<file path="src/rtl/window_minmax_tracker.sv">
// ---------------------------------------------------------------------------
// window_minmax_tracker
//
// Purpose:
//   Streaming statistics stage that sits downstream of the n-bit comparator.
//   It accepts N-bit samples over a valid/ready handshake and groups them
//   into windows of WIN samples. For each window it tracks the running
//   minimum and maximum. It also counts how each sample relates to the one
//   before it (greater / smaller / equal). One result record per window is
//   presented on an output valid/ready handshake.
//
// Configuration:
//   SIGNED_CMP_EN - when defined, samples, min/max and every comparison are
//                   treated as two's complement signed N-bit values. When it
//                   is undefined, all comparisons are unsigned. The port list
//                   and timing are identical in both builds.
//
// Parameters:
//   N    - sample width in bits (N >= 2)
//   WIN  - samples per window (WIN >= 2)
//   CW   - count width, derived as $clog2(WIN); holds up to WIN-1
//
// Ports:
//   clk          in   rising-edge clock
//   rst_n        in   synchronous active-low reset
//   in_valid     in   in_data carries a sample
//   in_ready     out  block accepts a sample this cycle (high in ACCUM)
//   in_data      in   N-bit sample
//   out_valid    out  window result record is valid (high in DONE)
//   out_ready    in   consumer accepts the record
//   out_min      out  smallest sample in the window
//   out_max      out  largest sample in the window
//   out_greater  out  samples strictly greater than their predecessor
//   out_smaller  out  samples strictly smaller than their predecessor
//   out_equal    out  samples equal to their predecessor
// ---------------------------------------------------------------------------
module window_minmax_tracker #(
    parameter  int N   = 12,
    parameter  int WIN = 8,
    localparam int CW  = $clog2(WIN)
) (
    input  logic          clk,
    input  logic          rst_n,
    input  logic          in_valid,
    output logic          in_ready,
    input  logic [N-1:0]  in_data,
    output logic          out_valid,
    input  logic          out_ready,
    output logic [N-1:0]  out_min,
    output logic [N-1:0]  out_max,
    output logic [CW-1:0] out_greater,
    output logic [CW-1:0] out_smaller,
    output logic [CW-1:0] out_equal
);

    typedef enum logic [0:0] {
        ACCUM = 1'b0,
        DONE  = 1'b1
    } state_t;

    state_t        state, state_nxt;

    logic [CW-1:0] idx_q,  idx_nxt;
    logic [N-1:0]  prev_q, prev_nxt;
    logic [N-1:0]  min_q,  min_nxt;
    logic [N-1:0]  max_q,  max_nxt;
    logic [CW-1:0] gt_q,   gt_nxt;
    logic [CW-1:0] lt_q,   lt_nxt;
    logic [CW-1:0] eq_q,   eq_nxt;

    logic          in_xfer;
    logic          out_xfer;
    logic          last_sample;
    logic          first_sample;

    // Single ordering primitive. The rest of the datapath uses only this
    // function, so the signed build changes the compare and nothing else.
    function automatic logic less_than(input logic [N-1:0] a,
                                       input logic [N-1:0] b);
`ifdef SIGNED_CMP_EN
        return $signed(a) < $signed(b);
`else
        return a < b;
`endif
    endfunction

    assign first_sample = (idx_q == '0);
    assign last_sample  = (idx_q == CW'(WIN - 1));

    // -----------------------------------------------------------------------
    // FSM: state register
    // -----------------------------------------------------------------------
    always_ff @(posedge clk) begin
        if (!rst_n) begin
            state <= ACCUM;
        end else begin
            state <= state_nxt;
        end
    end

    // -----------------------------------------------------------------------
    // FSM: next state and handshake outputs
    // -----------------------------------------------------------------------
    always_comb begin
        state_nxt = state;
        in_ready  = 1'b0;
        out_valid = 1'b0;
        in_xfer   = 1'b0;
        out_xfer  = 1'b0;

        unique case (state)
            ACCUM: begin
                in_ready = 1'b1;
                in_xfer  = in_valid;
                if (in_valid && last_sample) begin
                    state_nxt = DONE;
                end
            end
            DONE: begin
                out_valid = 1'b1;
                out_xfer  = out_ready;
                if (out_ready) begin
                    state_nxt = ACCUM;
                end
            end
            default: begin
                state_nxt = ACCUM;
            end
        endcase
    end

    // -----------------------------------------------------------------------
    // Window statistics: next-value logic
    // -----------------------------------------------------------------------
    always_comb begin
        idx_nxt  = idx_q;
        prev_nxt = prev_q;
        min_nxt  = min_q;
        max_nxt  = max_q;
        gt_nxt   = gt_q;
        lt_nxt   = lt_q;
        eq_nxt   = eq_q;

        if (out_xfer) begin
            // The record has been consumed, so start the next window clean.
            idx_nxt  = '0;
            prev_nxt = '0;
            min_nxt  = '0;
            max_nxt  = '0;
            gt_nxt   = '0;
            lt_nxt   = '0;
            eq_nxt   = '0;
        end else if (in_xfer) begin
            prev_nxt = in_data;

            // The index holds at WIN-1 while DONE. This avoids relying on a
            // power-of-two wrap, and the output transfer clears the index.
            if (!last_sample) begin
                idx_nxt = idx_q + CW'(1);
            end

            if (first_sample) begin
                // Sample 0 has no predecessor. It seeds min/max/prev and
                // leaves the counts untouched.
                min_nxt = in_data;
                max_nxt = in_data;
            end else begin
                if (less_than(in_data, prev_q)) begin
                    lt_nxt = lt_q + CW'(1);
                end else if (less_than(prev_q, in_data)) begin
                    gt_nxt = gt_q + CW'(1);
                end else begin
                    eq_nxt = eq_q + CW'(1);
                end

                if (less_than(in_data, min_q)) begin
                    min_nxt = in_data;
                end
                if (less_than(max_q, in_data)) begin
                    max_nxt = in_data;
                end
            end
        end
    end

    // -----------------------------------------------------------------------
    // Window statistics: registers
    // -----------------------------------------------------------------------
    always_ff @(posedge clk) begin
        if (!rst_n) begin
            idx_q  <= '0;
            prev_q <= '0;
            min_q  <= '0;
            max_q  <= '0;
            gt_q   <= '0;
            lt_q   <= '0;
            eq_q   <= '0;
        end else begin
            idx_q  <= idx_nxt;
            prev_q <= prev_nxt;
            min_q  <= min_nxt;
            max_q  <= max_nxt;
            gt_q   <= gt_nxt;
            lt_q   <= lt_nxt;
            eq_q   <= eq_nxt;
        end
    end

    // No input is accepted in DONE, so the registers stay frozen there.
    // The record therefore holds stable under backpressure without any
    // extra output latch.
    assign out_min     = min_q;
    assign out_max     = max_q;
    assign out_greater = gt_q;
    assign out_smaller = lt_q;
    assign out_equal   = eq_q;

endmodule

</file>
<file path="config.mk">
export PLATFORM = ihp-sg13g2
export DESIGN_NAME = window_minmax_tracker
export DESIGN_NICKNAME = d
export VERILOG_FILES = /design/src/rtl/window_minmax_tracker.sv
export SDC_FILE = /design/constraint.sdc
export NUM_CORES = 1
export LEC_CHECK = 0
export BUFFER_PORTS_ARGS = -buffer_cell sg13g2_buf_2
export CAP_MARGIN = 20
export CORE_UTILIZATION = 57
export CTS_CLUSTER_SIZE = 5
export DETAILED_ROUTE_END_ITERATION = 7
export GPL_ROUTABILITY_DRIVEN = 0
export GPL_TIMING_DRIVEN = 1
export HOLD_SLACK_MARGIN = 0.15
export PLACE_DENSITY_LB_ADDON = 0.3
export SYNTH_ARGS = -nofsm -noshare
export SYNTH_HDL_FRONTEND = slang
export SYNTH_SLANG_ARGS = --single-unit
</file>
<file path="constraint.sdc">
create_clock -name clk -period 2.14 [get_ports clk]
set_input_delay 0 -clock clk [delete_from_list [all_inputs] [get_ports clk]]
set_output_delay 0 -clock clk [all_outputs]
set_load 0.02 [all_outputs]
</file>
<file path="ihp-sg13g2_excerpts/config.mk">
# Some lines of ihp-sg13g2/config.mk
# A value set with ?= is a default, which the design's own settings replace.
export DONT_USE_CELLS += \
sg13g2_lgcp_1 \
sg13g2_sighold \
sg13g2_slgcp_1 \
sg13g2_dfrbp_2
export CORE_MARGIN ?= 17.5
export PLACE_DENSITY ?= 0.65
export MIN_ROUTING_LAYER    ?= Metal2
export MAX_ROUTING_LAYER    ?= Metal5
</file>
<file path="ihp-sg13g2_excerpts/tech.lef">
# Some lines of ihp-sg13g2/lef/sg13g2_tech.lef
LAYER Metal1
  TYPE ROUTING ;
  DIRECTION HORIZONTAL ;
  PITCH 0.42 ;
  WIDTH 0.16 ;
END Metal1
LAYER Metal2
  TYPE ROUTING ;
  DIRECTION VERTICAL ;
  PITCH 0.48 ;
  WIDTH 0.20 ;
END Metal2
LAYER Metal3
  TYPE ROUTING ;
  DIRECTION HORIZONTAL ;
  PITCH 0.42 ;
  WIDTH 0.20 ;
END Metal3
LAYER Metal4
  TYPE ROUTING ;
  DIRECTION VERTICAL ;
  PITCH 0.48 ;
  WIDTH 0.20 ;
END Metal4
LAYER Metal5
  TYPE ROUTING ;
  DIRECTION HORIZONTAL ;
  PITCH 0.42 ;
  WIDTH 0.20 ;
END Metal5
# Some lines of ihp-sg13g2/lef/sg13g2_stdcell.lef
SITE CoreSite
  CLASS CORE ;
  SIZE 0.48 BY 3.78 ;
END CoreSite
</file>
<file path="ihp-sg13g2_excerpts/setRC.tcl">
# Some lines of ihp-sg13g2/setRC.tcl
# Resistance in kohm and capacitance in pF, per um of wire. Final timing uses extracted values instead.
set_layer_rc -layer Metal2 -resistance 2.53519E-03 -capacitance 1.69121E-04
set_layer_rc -layer Metal3 -resistance 1.54329E-03 -capacitance 1.82832E-04
set_layer_rc -layer Metal4 -resistance 6.31424E-04 -capacitance 1.66454E-04
set_layer_rc -layer Metal5 -resistance 6.84051E-04 -capacitance 8.57431E-05
set_wire_rc -signal -resistance 2.07259E-03 -capacitance 1.73072E-04
set_wire_rc -clock -resistance 2.48603E-03 -capacitance 1.44812E-04
</file>
<file path="ihp-sg13g2_excerpts/cells.lib">
/* Parts of the Liberty data used for synthesis and timing (excerpt, values as in the source).
   Cells: for some kinds of gate, the type with the most instances after synthesis of the first run.
   It also covers part of the worst setup path after layout of the first run. Delay tables are given
   for some arcs of that path, cut to the rows and columns near its slews and loads. Everything else
   is left out. */
/* ihp-sg13g2/lib/sg13g2_stdcell_typ_1p20V_25C.lib */
library (sg13g2_stdcell_typ_1p20V_25C) {
  delay_model : table_lookup;
  capacitive_load_unit (1,pf);
  leakage_power_unit : "1pW";
  time_unit : "1ns";
  voltage_unit : "1V";
  nom_temperature : 25;
  nom_voltage : 1.2;
  operating_conditions (sg13g2_stdcell_typ_1p20V_25C) {
    process : 1;
    temperature : 25;
    voltage : 1.2;
  }
  lu_table_template (TIMING_DELAY_7x7ds1) {
    variable_1 : input_net_transition;
    variable_2 : total_output_net_capacitance;
  }
  cell (sg13g2_a21oi_1) {
    area : 9.072;
    cell_leakage_power : 114.477;
    pin (Y) {
      direction : "output";
      function : "!((A1*A2)+B1)";
      max_capacitance : 0.3;
      timing () {
        related_pin : "A1";
        timing_sense : negative_unate;
        timing_type : combinational;
        cell_rise (TIMING_DELAY_7x7ds1) {
          index_1 ("0.0186, 0.0966, 0.174");
          index_2 ("0.001, 0.0234, 0.039");
          values ( \
            "0.0469102, 0.178703, 0.268736", \
            "0.0726478, 0.211162, 0.301619", \
            "0.0867366, 0.238452, 0.33006" \
          );
        }
      }
      timing () {
        related_pin : "A2";
        timing_sense : negative_unate;
        timing_type : combinational;
        cell_fall (TIMING_DELAY_7x7ds1) {
          index_1 ("0.0186, 0.0966, 0.174");
          index_2 ("0.001, 0.0234");
          values ( \
            "0.0437264, 0.138243", \
            "0.0725252, 0.175583", \
            "0.0914559, 0.207923" \
          );
        }
      }
    }
    pin (A1) {
      direction : "input";
      capacitance : 0.00301392;
    }
    pin (A2) {
      direction : "input";
      capacitance : 0.00304949;
    }
    pin (B1) {
      direction : "input";
      capacitance : 0.00287829;
    }
  }
  cell (sg13g2_buf_2) {
    area : 9.072;
    pin (X) {
      direction : "output";
      function : "A";
      max_capacitance : 0.6;
      timing () {
        related_pin : "A";
        timing_sense : positive_unate;
        timing_type : combinational;
        cell_rise (TIMING_DELAY_7x7ds1) {
          index_1 ("0.0186, 0.0966, 0.174, 0.3294, 0.6408");
          index_2 ("0.001, 0.0468");
          values ( \
            "0.0560683, 0.126202", \
            "0.0935084, 0.164723", \
            "0.117733, 0.190429", \
            "0.152792, 0.229717", \
            "0.200937, 0.287749" \
          );
        }
      }
    }
    pin (A) {
      direction : "input";
      capacitance : 0.00261926;
    }
  }
  cell (sg13g2_dfrbpq_1) {
    area : 48.9888;
    cell_leakage_power : 510.516;
    pin (Q) {
      direction : "output";
      function : "IQ";
      max_capacitance : 0.3;
    }
    pin (CLK) {
      direction : "input";
      capacitance : 0.00276968;
    }
    pin (D) {
      direction : "input";
      capacitance : 0.00141962;
    }
    pin (RESET_B) {
      direction : "input";
      capacitance : 0.00508666;
    }
    ff (IQ,IQN) {
      clear : "RESET_B'";
      clocked_on : "CLK";
      next_state : "D";
    }
  }
  cell (sg13g2_dlygate4sd3_1) {
    area : 16.3296;
    pin (X) {
      direction : "output";
      function : "A";
      max_capacitance : 0.3;
      timing () {
        related_pin : "A";
        timing_sense : positive_unate;
        timing_type : combinational;
        cell_rise (TIMING_DELAY_7x7ds1) {
          index_1 ("0.0186, 0.0966, 0.174");
          index_2 ("0.001, 0.0234");
          values ( \
            "0.345051, 0.422955", \
            "0.385669, 0.463611", \
            "0.415674, 0.493533" \
          );
        }
      }
    }
    pin (A) {
      direction : "input";
      capacitance : 0.00150175;
    }
  }
  cell (sg13g2_inv_1) {
    area : 5.4432;
    cell_leakage_power : 63.0032;
    pin (Y) {
      direction : "output";
      function : "!(A)";
      max_capacitance : 0.3;
      timing () {
        related_pin : "A";
        timing_sense : negative_unate;
        timing_type : combinational;
        cell_fall (TIMING_DELAY_7x7ds1) {
          index_1 ("0.0186, 0.0966");
          index_2 ("0.0234, 0.039, 0.0648");
          values ( \
            "0.0721482, 0.106608, 0.163526", \
            "0.11785, 0.155482, 0.21366" \
          );
        }
      }
    }
    pin (A) {
      direction : "input";
      capacitance : 0.00286745;
    }
  }
  cell (sg13g2_nand2_1) {
    area : 7.2576;
    cell_leakage_power : 81.2456;
    pin (Y) {
      direction : "output";
      function : "!(A*B)";
      max_capacitance : 0.3;
      timing () {
        related_pin : "B";
        timing_sense : negative_unate;
        timing_type : combinational;
        cell_fall (TIMING_DELAY_7x7ds1) {
          index_1 ("0.0966, 0.174");
          index_2 ("0.001, 0.0234");
          values ( \
            "0.0596944, 0.16506", \
            "0.0739712, 0.196359" \
          );
        }
      }
    }
    pin (A) {
      direction : "input";
      capacitance : 0.00288593;
    }
    pin (B) {
      direction : "input";
      capacitance : 0.00297812;
    }
  }
  cell (sg13g2_nor2_1) {
    area : 7.2576;
    cell_leakage_power : 82.9235;
    pin (Y) {
      direction : "output";
      function : "!(A+B)";
      max_capacitance : 0.3;
    }
    pin (A) {
      direction : "input";
      capacitance : 0.00304068;
    }
    pin (B) {
      direction : "input";
      capacitance : 0.00291906;
    }
  }
  cell (sg13g2_or2_1) {
    area : 9.072;
    pin (X) {
      direction : "output";
      function : "(A+B)";
      max_capacitance : 0.3;
      timing () {
        related_pin : "B";
        timing_sense : positive_unate;
        timing_type : combinational;
        cell_rise (TIMING_DELAY_7x7ds1) {
          index_1 ("0.0966, 0.174");
          index_2 ("0.001, 0.0234");
          values ( \
            "0.0863646, 0.152687", \
            "0.107793, 0.174958" \
          );
        }
      }
    }
    pin (A) {
      direction : "input";
      capacitance : 0.00246875;
    }
    pin (B) {
      direction : "input";
      capacitance : 0.00229712;
    }
  }
}
</file>
Use of the excerpt's cells after synthesis of the first run
{"cell": "dfrbpq_1", "count": 49, "total_area_um2": 2400.5}
{"cell": "nand2_1", "count": 46, "total_area_um2": 333.8}
{"cell": "a21oi_1", "count": 35, "total_area_um2": 317.5}
{"cell": "nor2_1", "count": 29, "total_area_um2": 210.5}
{"cell": "inv_1", "count": 22, "total_area_um2": 119.8}
{"cell": "buf_2", "count": 4, "total_area_um2": 36.3}
{"cell": "or2_1", "count": 1, "total_area_um2": 9.1}
{"cell": "types not in the excerpt (21)", "count": 178, "total_area_um2": 2037.5}
{"cell": "all cells", "count": 364, "total_area_um2": 5464.9}

Slew, load and delay along the final worst setup path of the first run
Loads are pin plus wire capacitance. Wire resistance can move a delay away from a plain table lookup.
{"block": "layout_launch", "path_kind": "input -> register", "port_arrival_ns": 0.0000}
{"cell": "dlygate4sd3_1", "arc": "A to X", "edge_in_out": "rise to rise", "input_wire_delay_ns": 0.0000, "input_transition_ns": 0.0000, "fanout": 1, "load_cap_pF": 0.0032, "arc_delay_ns": 0.3429}
{"cell": "buf_2", "arc": "A to X", "edge_in_out": "rise to rise", "input_wire_delay_ns": 0.0000, "input_transition_ns": 0.0351, "fanout": 7, "load_cap_pF": 0.0391, "arc_delay_ns": 0.1218}
{"cell": "inv_1", "arc": "A to Y", "edge_in_out": "rise to fall", "input_wire_delay_ns": 0.0013, "input_transition_ns": 0.0887, "fanout": 5, "load_cap_pF": 0.0300, "arc_delay_ns": 0.1288}
{"cell": "a221oi_1", "arc": "A1 to Y", "edge_in_out": "fall to rise", "input_wire_delay_ns": 0.0003, "input_transition_ns": 0.1046, "fanout": 1, "load_cap_pF": 0.0034, "arc_delay_ns": 0.1588}
{"cell": "or2_1", "arc": "B to X", "edge_in_out": "rise to rise", "input_wire_delay_ns": 0.0000, "input_transition_ns": 0.1117, "fanout": 2, "load_cap_pF": 0.0081, "arc_delay_ns": 0.1116}
{"cell": "a21oi_1", "arc": "A2 to Y", "edge_in_out": "rise to fall", "input_wire_delay_ns": 0.0000, "input_transition_ns": 0.0441, "fanout": 1, "load_cap_pF": 0.0039, "arc_delay_ns": 0.0657}
{"cell": "a221oi_1", "arc": "B1 to Y", "edge_in_out": "fall to rise", "input_wire_delay_ns": 0.0000, "input_transition_ns": 0.0475, "fanout": 7, "load_cap_pF": 0.0279, "arc_delay_ns": 0.3467}
{"cell": "buf_2", "arc": "A to X", "edge_in_out": "rise to rise", "input_wire_delay_ns": 0.0005, "input_transition_ns": 0.3999, "fanout": 8, "load_cap_pF": 0.0324, "arc_delay_ns": 0.2177}
{"cell": "buf_1", "arc": "A to X", "edge_in_out": "rise to rise", "input_wire_delay_ns": 0.0004, "input_transition_ns": 0.0840, "fanout": 6, "load_cap_pF": 0.0219, "arc_delay_ns": 0.1393}
{"cell": "nand2_1", "arc": "B to Y", "edge_in_out": "rise to fall", "input_wire_delay_ns": 0.0001, "input_transition_ns": 0.0969, "fanout": 1, "load_cap_pF": 0.0056, "arc_delay_ns": 0.0813}
{"cell": "a21oi_1", "arc": "A1 to Y", "edge_in_out": "fall to rise", "input_wire_delay_ns": 0.0001, "input_transition_ns": 0.0534, "fanout": 1, "load_cap_pF": 0.0029, "arc_delay_ns": 0.0698}
{"block": "layout_path_end", "arrival_time_ns": 1.7871, "required_time_ns": 2.2444, "slack_ns": 0.4573}

==> key figures, run 1 <==
Min path
  – Hold crit path type: in2reg
  – WHS Path Cells: 5
  – Worst Hold End: idx_q[0]
  – Hold Crit Start: out_ready

Clock tree
  – Cts bufs inserted: 9
  – CTS tree: done
  – CTS sink cnt: 49
  – H-tree Lvls: 3
  – CTS root buf: buf_4
  – Max Root-Sink Buffers: 2
  – Post-CTS sizing: 0
  – Setup repair bufs after CTS: 0
  – Clock slew at reported path FFs: 50 ps
  – Skew-Pair Late Insertion Delay: 230 ps
  – Hold Buf Count CTS: 16

Timing
  – Final Hold Fails: 0
  – Max-fanout violation count: 0
  – F_max: 594 MHz
  – Min Tclk post-route: 1680 ps
  – Worst clock skew: 9.07 ps
  – Slew Limit Fails: 0
  – RSZ-0062 raised after global routing: no
  – Worst setup margin: 457 ps
  – Final period util: 78.6%
  – Final setup vio count: 0
  – Hold Slack: 203 ps
  – Slew headroom: 84.1%
  – Worst Tran Pin Value: 400 ps
  – Setup TNS: 0 ps

Floorplan
  – Tap Cells: 0
  – Core area: 9210 um^2
  – Number of top-level pins: 51
  – Initial Util: 59.3%
  – Die height: 133 um
  – Die width: 133 um
  – Core Rows: 25
  – Die area: 17700 um^2

Synthesis
  – Netlist cell types: 28
  – Share of the synthesized area in the top cell type: 43.9%
  – Sequential area share after synthesis: 43.9%
  – Post-Syn Instances: 364
  – Cell area after synthesis: 5460 um^2
  – FF+latch count, synth: 49
  – Top cells by area, synth: dfrbpq_1 (44%), nand2_1 (6.1%), a21oi_1 (5.8%), mux2_1 (5.6%), nand2b_1 (5.6%)
  – Syn Area/Cell: 15.0 um^2
  – Ys Warns: 1
  – Post-synth top area cell: dfrbpq_1

Global routing
  – Global-route wire length before repair: 16800 um
  – Largest net degree at the start of global routing: 9
  – GRT Util Overall: 8.40%
  – Total grt overflow: 0
  – Initial antenna violation count: 0
  – Number of global-route vias before repair: 2758

Route
  – Final wirelength: 10300 um
  – Drt initial violations: 176
  – DRC: 0
  – Vias: 2706
  – Drt wl/cell: 20.7 um
  – DRT Pass-1 Iters: 4
  – Vias per inst: 5.42
  – DRT antenna net count: 0

Critical path
  – R2r setup slk: 540 ps
  – Worst Path Required: 2240 ps
  – Slowest CP cell: a221oi_1
  – CP top delay family: buffers and inverters
  – Type of origin of the critical path: primary input
  – Crit path cell chain: dlygate4sd3_1 > buf_2 > inv_1 > a221oi_1 > or2_1 > a21oi_1 > a221oi_1 > buf_2 > buf_1 > nand2_1 > a21oi_1
  – CP Capture Type: flop
  – Reg2Reg Capture Point: prev_q[5]
  – Critical setup path kind: in2reg
  – Crit-path max FO: 8
  – CP max stage delay: 350 ps
  – Worst Path Buf+Inv: 5
  – Reg2Reg Depth: 6
  – WP data arrival: 1790 ps
  – FF-to-FF Start: state

Power and ir drop
  – Peak supply drop: 3.55 mV
  – PD cells: 298 nW/um^2
  – Lkg Pwr: 0.194 uW

Final layout
  – Fin cells: 499
  – Final antenna diode count: 0
  – Area delta synth->final: 21.8%
  – Final Cell Area: 6660 um^2
  – Total Nets Final: 510
  – Share of layout cells above drive strength 1: 12.0%

Run
  – Max-capacitance violation count: 0

Placed design
  – Cells after DPL: 467
  – DP Worst Slack: 572 ps
  – Port Buf Inserts: 50
  – Placed cell areas: 6230 um^2
  – HPWL Detailed: 8180 um

Status
  – Status: complete, no violations
flip-flops by register name, indices dropped and copies added, names as in the netlist:
signal and flops:
out_greater 3, state 1, out_smaller 3, idx_q 3
out_min 12, prev_q 12, out_max 12, out_equal 3
per-stage QoR:
step / power (uW) / utilization (%)
detailed placement: 1600 / 67.6
global placement: 1600 / 67.6
global route: 2060 / 72.3
CTS: 1990 / 72.3
finish: 1980 / 72.3
floorplan: 1530 / -
kinds of logic after synthesis:
family | Yosys count | synth area share [%]
other cells | 1 | 0.133
simple gates | 166 | 25.8
xor+xnor | 17 | 4.52
buf+inv | 40 | 6.04
mux | 17 | 5.64
flops | 49 | 43.9
compound gates | 74 | 13.9
layout make-up:
type                    count  area, um^2
multi-input cells         274        2730
fillers                   446        2550
flip-flops and latches     49        2400
repair buffers             89         884
tie cells                  49         356
clock buffers               9         131
inverters                  22         120
clock inverters             7        38.1
power by group:
group / internal [uW] / switching [uW]
logic: 130 / 151
registers: 1290 / 29.7
clock network: 165 / 212
worst max path at each step:
stage           startpoint     endpoint  slack (ps)  cells after the start
4_1_cts        in_data[10]  out_max[11]         460                     11
3_5_place_dp    out_min[1]   out_min[1]         570                      8
6_report       in_data[10]   out_max[1]         460                     11
2_1_floorplan   out_min[1]   out_min[4]         820                      7
3_3_place_gp    out_min[1]   out_min[1]         610                      8
5_1_grt         in_data[9]  out_max[11]         270                     12
routing by layer:
metal / global-route usage [%] / routed length [um]
Metal2: 21.4 / 5320
Metal3: 12.7 / 4420
Metal4: 0.667 / 579
Metal5: 0 / 22
Yosys cell counts:
master	n
xnor2_1	1
nand4_1	2
dfrbpq_1	49
and2_1	16
xor2_1	16
a21oi_1	35
inv_1	22
or2_1	1
nand2b_1	34
o21ai_1	19
buf_4	1
nor3_1	7
buf_2	4
nand2_1	46
nor2_1	29
and4_1	2
a221oi_1	12
or3_1	4
nand3_1	3
buf_1	9
tiehi	1
nor2b_1	17
a21o_1	6
nor4_1	4
buf_8	4
mux2_1	17
and3_1	1
a22oi_1	2
worst min-delay path: stages:
cell and delay [ps]:
buf_2 60, a21oi_1 130, buf_1 120, o21ai_1 50, a21oi_1 30
placed cells by master (no fill, tap or decap), types with 7 or more instances in the layout:
cell type,Yosys,routed
o21ai_1,19,19
buf_2,4,51
tiehi,1,49
nor2_1,29,29
dlygate4sd3_1,0,16
a221oi_1,12,12
dfrbpq_1,49,49
mux2_1,17,17
inv_1,22,29
a21oi_1,35,35
nand2_1,46,46
nor2b_1,17,17
xor2_1,16,16
buf_1,9,22
buf_4,1,9
nor3_1,7,7
nand2b_1,34,34
and2_1,16,16
Note: power is estimated with default switching activity, not from simulation.
==> run 2: changes to the inputs <==
--- a/config.mk
+++ b/config.mk
@@ -7,7 +7,7 @@
 export LEC_CHECK = 0
 export BUFFER_PORTS_ARGS = -buffer_cell sg13g2_buf_2
 export CAP_MARGIN = 20
-export CORE_UTILIZATION = 57
+export CORE_UTILIZATION = 52
 export CTS_CLUSTER_SIZE = 5
 export DETAILED_ROUTE_END_ITERATION = 7
 export GPL_ROUTABILITY_DRIVEN = 0
==> constraint.sdc (replaced) <==
create_clock -name clk -period 1.4 [get_ports clk]
set_input_delay 0 -clock clk [delete_from_list [all_inputs] [get_ports clk]]
set_output_delay 0 -clock clk [all_outputs]
set_load 0.02 [all_outputs]
==> run 2 against run 1 <==
Sequential share of layout area decreased by 0.75 points. Critical path depth decreased by 1. Via count increased by 3.9%. Non-clock buffer count increased by 9. Sequential power increased by 53%. Final area increased by 2.3%. Clock skew decreased by 2.5 ps. Clock power increased by 51%. Combinational power increased by 61%. Wire length increased by 6.3%. Cell count increased by 1.8%. Core utilization decreased by 4.5 points. Critical path type unchanged. Largest cell class unchanged.
==> key figures, run 2 (synthesized netlist as in run 1, its figures left out) <==
Status
  – Status: complete, no violations

Clock tree
  – CTS sink cnt: 49 (unchanged)
  – CTS tree: done
  – H-tree Lvls: 3 (unchanged)
  – Max Root-Sink Buffers: 2 (unchanged)
  – Skew-Pair Late Insertion Delay: 240 ps (about the same)
  – Clock slew at reported path FFs: 50 ps (about the same)
  – CTS root buf: buf_4
  – Cts bufs inserted: 9 (unchanged)

Timing
  – F_max: 739 MHz
  – Worst clock skew: 6.52 ps (-2.55 ps)
  – Slew headroom: 89.3% (+5.3 points)
  – Slew Limit Fails: 0 (unchanged)
  – Min Tclk post-route: 1350 ps
  – Worst Tran Pin Value: 268 ps (-132 ps)
  – Max-fanout violation count: 0 (unchanged)
  – Final setup vio count: 0 (unchanged)
  – Hold Slack: 163 ps (-39.6 ps)
  – Final period util: 96.6%
  – Final Hold Fails: 0 (unchanged)

Route
  – Drt wl/cell: 21.6 um (+4.5%)
  – Final wirelength: 11000 um (+6.3%)
  – Metal3 WL: 4610 um (+4.5%)
  – Routed wl Metal4: 391 um (-32%)
  – DRC: 0 (unchanged)
  – DRT Pass-1 Iters: 4 (unchanged)
  – Vias per inst: 5.54 (+2.1%)
  – Drt initial violations: 124 (-30%)
  – DRT antenna net count: 0 (unchanged)
  – Metal2 WL: 5970 um (+12%)
  – Vias: 2812 (+3.9%)

Global routing
  – Largest net degree at the start of global routing: 9 (unchanged)
  – Number of global-route vias before repair: 2903 (+5.3%)
  – Global-route wire length before repair: 17900 um (+6.9%)
  – Total grt overflow: 0 (unchanged)
  – GRT Util Overall: 8.13% (-0.27 points)
  – Initial antenna violation count: 0 (unchanged)

Final layout
  – Final antenna diode count: 0 (unchanged)
  – Total Nets Final: 519 (+1.8%)
  – Commonest cells after routing, fill and taps aside: buf_2 (53), tiehi (49), dfrbpq_1 (47), nand2_1 (46)
  – Commonest non-fill, non-tap cell in the layout: buf_2
  – Area delta synth->final: 24.6%
  – Final Cell Area: 6810 um^2 (+2.3%)
  – Fin cells: 508 (+1.8%)
  – Share of layout cells above drive strength 1: 15.6% (+3.5 points)

Power and ir drop
  – Total internal power: 2440 uW (+54%)
  – Switching portion of total power: 20.0% (+0.14 points)
  – Peak supply drop: 3.72 mV (+4.8%)
  – Reg power frac: 66.4% (-0.4 points)
  – Clk pwr share: 18.7% (-0.3 points)
  – NetSw: 609 uW (+55%)
  – Lkg Pwr: 0.236 uW (+22%)
  – PD cells: 448 nW/um^2 (+50%)
  – Power share of the combinational group: 14.9% (+0.7 points)

Critical path
  – R2r setup slk: 70 ps (-470 ps)
  – WP data arrival: 1470 ps (-320 ps)
  – Reg2Reg Depth: 6 (unchanged)
  – Critical setup path kind: in2reg
  – Crit-path max FO: 8 (unchanged)
  – FF-to-FF Start: prev_q[9]
  – Worst Path Required: 1520 ps (-720 ps)
  – Type of origin of the critical path: primary input
  – CP Capture Type: flop
  – Reg2Reg Capture Point: out_smaller[1]

Placed design
  – HPWL Detailed: 8290 um (+1.4%)
  – Placed cell areas: 6280 um^2 (+0.87%)
  – Cells after DPL: 474 (+1.5%)
  – Port Buf Inserts: 50 (unchanged)

Min path
  – Worst Hold End: out_max[2]
  – WHS Path Cells: 4 (-1)
  – Hold crit path type: in2reg
  – Hold Crit Start: in_data[2]

Floorplan
  – Tap Cells: 0 (unchanged)
  – Initial Util: 54.4% (-5.0 points)
  – Die height: 138 um (+3.5%)
  – Core Rows: 26 (+4.0%)
  – Die area: 18900 um^2 (+7.0%)
  – Core area: 10000 um^2 (+9.1%)
  – Die width: 138 um (+3.5%)
  – Number of top-level pins: 51 (unchanged)

Run
  – Max-capacitance violation count: 0 (unchanged)
## run 2: changes by cell type in the layout (fill, tap and decap cells not counted), moves of 3 or more
cell    before  now
nor3_2       0    3
buf_4        9   13
nor3_1       7    4
buf_1       22   26
## run 2: worst max path at each step
stage          startpoint              to  slack (ps)  cells past startpoint
6_report       in_data[0]      out_min[9]          50                     10
5_1_grt         prev_q[9]  out_smaller[1]          -4                      6
4_1_cts        in_data[8]    out_equal[2]           3                      9
3_5_place_dp    prev_q[9]  out_smaller[2]         -30                      6
3_3_place_gp    prev_q[9]  out_smaller[2]          50                      6
2_1_floorplan  out_min[1]      out_min[4]          80                      7
## run 2: cell type report
type                    instances  area (um^2)
inverters                      22          123
clock buffers                   9          131
multi-input cells             274         2780
flip-flops and latches         49         2400
tie cells                      49          356
fillers                       512         3240
clock inverters                 7         38.1
repair buffers                 98          973
## run 2: stage by stage
step           power, uW  setup WS (ps)  TNS (ps)  utilization (%)
3_5_place_dp        2460          -33.0     -64.3             62.5
2_1_floorplan       2330           77.2         0                -
5_1_grt             3170          -4.29     -8.88             67.8
6_report            3050           47.6         0             67.8
3_3_place_gp        2440           52.2         0             62.5
4_1_cts             3050           2.86         0             66.7
## run 2: worst max-delay path, cell delays in order
cell and delay [ps]:
dlygate4sd3_1 350, buf_2 120, inv_1 60, a22oi_1 90
o21ai_1 90, a221oi_1 140, o21ai_1 90, a221oi_1 170
buf_4 190, mux2_1 180
## run 2: routing by layer
layer | global-route usage (%) | share of wire (%) | vias up
Metal1 | - | - | 1493
Metal2 | 21.3 | 54 | 1256
Metal3 | 12.2 | 42 | 59
Metal4 | 0.219 | 3.6 | 4
Metal5 | 0 | 0.11 | -
## run 2: power groups by stage
| stage | clock [uW] | sequential (uW) | combinational (uW) |
|---|---|---|---|
| after detailed placement | 0 | 2050 | 408 |
| after CTS | 596 | 2020 | 436 |
| after global routing | 642 | 2030 | 500 |
| final | 570 | 2020 | 455 |
| after global placement | 0 | 2050 | 399 |
| after floorplan | 0 | 2070 | 266 |
## run 2: timing repair
action	4_1_cts	5_1_grt
hold endpoints to repair	29	0
endpoints found under the setup margin	3	30
hold buffers	15	0
resized for setup	1	20
pin swaps	0	5
setup buffers	0	3
==> run 3: changes to the inputs <==
==> constraint.sdc (replaced) <==
create_clock -name clk -period 1.4 [get_ports clk]
set_input_delay 0.28 -clock clk [delete_from_list [all_inputs] [get_ports clk]]
set_output_delay 0.28 -clock clk [all_outputs]
set_load 0.05 [all_outputs]
==> run 3 against run 2 <==
Flip-flop and latch count is the same. Critical path type unchanged. Register-to-register slack is essentially flat. Non-clock buffer count grew 35. Count of clock-buffer cells in the layout is the same. Highest routed layer is now Metal4. Die area is the same. Combinational power grew 19%. Clock power grew 0.7%. Sequential power is essentially flat. Clock skew shrank 0.94 ps. Critical endpoint is now out_max[9]. Cell count grew 6.9%.
==> key figures, run 3 (synthesized netlist as in run 1, its figures left out) <==
Status
  – Status: complete, no violations

Timing
  – Final setup vio count: 0 (unchanged)
  – Slew headroom: 90.6% (+1.3 points)
  – RSZ-0062 raised after global routing: yes
  – Worst clock skew: 5.58 ps (-0.938 ps)
  – F_max: 742 MHz (+0.42%)
  – Slew Limit Fails: 0 (unchanged)
  – Max-fanout violation count: 0 (unchanged)
  – Final period util: 96.2% (-0.40 points)
  – Worst Tran Pin Value: 235 ps (-32.7 ps)
  – Worst setup margin: 53.2 ps (+5.63 ps)
  – Min Tclk post-route: 1350 ps (-5.63 ps)
  – Final Hold Fails: 0 (unchanged)

Global routing
  – Initial antenna violation count: 0 (unchanged)
  – Busiest grt layer: Metal2
  – GRT Util Overall: 8.42% (+0.29 points)
  – Largest net degree at the start of global routing: 9 (unchanged)
  – Number of global-route vias before repair: 2895 (-0.28%)
  – Total grt overflow: 0 (unchanged)
  – Metal2 Resource Use GR: 23.3% (+2.0 points)
  – Global-route wire length before repair: 18400 um (+2.5%)
  – Metal4 usage: 0% (-0.22 points)
  – Global-route Metal3 utilization: 11.9% (-0.27 points)

Route
  – Metal3 WL: 4620 um (about the same)
  – Drt initial violations: 187 (+51%)
  – Vias per inst: 5.31 (-4.0%)
  – DRT Pass-1 Iters: 4 (unchanged)
  – Metal2 WL: 6470 um (+8.4%)
  – DRT antenna net count: 0 (unchanged)
  – Routed wl Metal4: 363 um (-7.2%)
  – Final wirelength: 11500 um (+4.2%)
  – Vias: 2886 (+2.6%)
  – DRC: 0 (unchanged)
  – Drt wl/cell: 21.1 um (-2.5%)

Floorplan
  – Core area: 10000 um^2 (unchanged)
  – Number of top-level pins: 51 (unchanged)
  – Die width: 138 um (unchanged)
  – Core Rows: 26 (unchanged)
  – Die height: 138 um (unchanged)
  – Die area: 18900 um^2 (unchanged)
  – Tap Cells: 0 (unchanged)
  – Initial Util: 54.4% (unchanged)

Clock tree
  – H-tree Lvls: 3 (unchanged)
  – CTS tree: done
  – Cts bufs inserted: 9 (unchanged)
  – Skew-Pair Late Insertion Delay: 230 ps (about the same)
  – Clock slew at reported path FFs: 50 ps (about the same)
  – CTS root buf: buf_4
  – Max Root-Sink Buffers: 2 (unchanged)
  – CTS sink cnt: 49 (unchanged)
  – Hold Buf Count CTS: 0 (-15)

Run
  – Max-capacitance violation count: 0 (unchanged)

Critical path
  – CP Capture Type: flop
  – Worst Path Required: 1500 ps (-20 ps)
  – WP data arrival: 1440 ps (-30 ps)
  – Critical setup path kind: in2reg
  – Slowest CP cell: nor4_2
  – Type of origin of the critical path: primary input
  – CP max stage delay: 160 ps (-190 ps)
  – Crit-path max FO: 8 (unchanged)
  – Crit path cell chain: buf_2 > buf_4 > xor2_1 > nor4_2 > nand3_1 > a21oi_1 > a221oi_1 > buf_4 > buf_1 > nand2b_1 > a21oi_1

Final layout
  – Final antenna diode count: 0 (unchanged)
  – Commonest non-fill, non-tap cell in the layout: buf_2
  – Commonest cells after routing, fill and taps aside: buf_2 (63), buf_1 (60), tiehi (49), nand2_1 (46), dfrbpq_1 (42)
  – Final Core Density: 70.2% (+2.4 points)
  – Share of layout cells above drive strength 1: 18.4% (+2.9 points)
  – Fillers: 518 (+1.2%)
  – Total Nets Final: 554 (+6.7%)
  – Area delta synth->final: 29.1%

Power and ir drop
  – Pwr Total: 3140 uW (+3.1%)
  – Peak supply drop: 7.03 mV (+89%)
  – Lkg Pwr: 0.221 uW (-6.3%)
  – PD cells: 446 nW/um^2 (-0.52%)

Placed design
  – Port Buf Inserts: 50 (unchanged)
  – DP Worst Slack: -226 ps (-193 ps)
  – HPWL Detailed: 9120 um (+10%)

Min path
  – Hold crit path type: in2reg
-- run 3: cell count changes in the layout (fill, tap and decap cells not counted), moves of 2 or more --
cell,change
inv_1,+2
dlygate4sd3_1,-15
buf_1,+34
buf_2,+10
dfrbpq_1,-5
dfrbpq_2,+5
inv_2,-2
buf_8,+6
-- run 3: area by class of cell --
type,count,area [um^2],area share [%]
tie cells,49,356,5.04
clock inverters,7,38.1,0.540
flip-flops and latches,49,2410,34.2
inverters,22,120,1.70
multi-input cells,274,2790,39.5
repair buffers,133,1210,17.1
clock buffers,9,131,1.85
-- run 3: metal layers --
layer | vias to the layer above | part of all wire [%]
Metal1 | 1560 | -
Metal2 | 1263 | 57
Metal3 | 63 | 40
Metal4 | 0 | 3.2
Metal5 | - | 0
-- run 3: worst max-delay path, delay by kind of cell --
kind / cells / cell delay (ps)
simple gates: 3 / 390
buf+inv: 4 / 360
compound gates: 3 / 310
xor+xnor: 1 / 110
-- run 3: timing repair --
item,in CTS,in global routing
pin swaps,4,12
setup buffers,0,9
gates resized for setup,2,19
endpoints found under the setup margin,9,32
-- run 3: path summary, 6_finish.rpt --
| path | startpoint | to | slack, ps | cells past startpoint |
|---|---|---|---|---|
| setup / recovery | in_data[8] | out_max[9] | 50 | 11 |
| hold / removal | rst_n | state | 230 | 3 |
| setup reg to reg | idx_q[0] | out_max[3] | 60 | 8 |
| hold reg to reg | prev_q[0] | prev_q[0] | 320 | 2 |
-- run 3: power breakdown --
part / switching (uW) / internal (uW) / total (uW)
clock: 322 / 252 / 574
combinational: 311 / 232 / 543
sequential: 45.2 / 1980 / 2030
-- run 3: stage by stage --
step | setup TNS (ps) | cell area, um^2 | hold WS [ps] | std cells
after CTS | 0 | 6920 | 214 | 534
after floorplan | 0 | 5820 | 293 | 412
after detailed placement | -4320 | 6730 | 312 | 518
final | 0 | 7050 | 227 | 543
after global placement | -2400 | 6730 | 303 | 518
after global routing | -273 | 7050 | 224 | 543
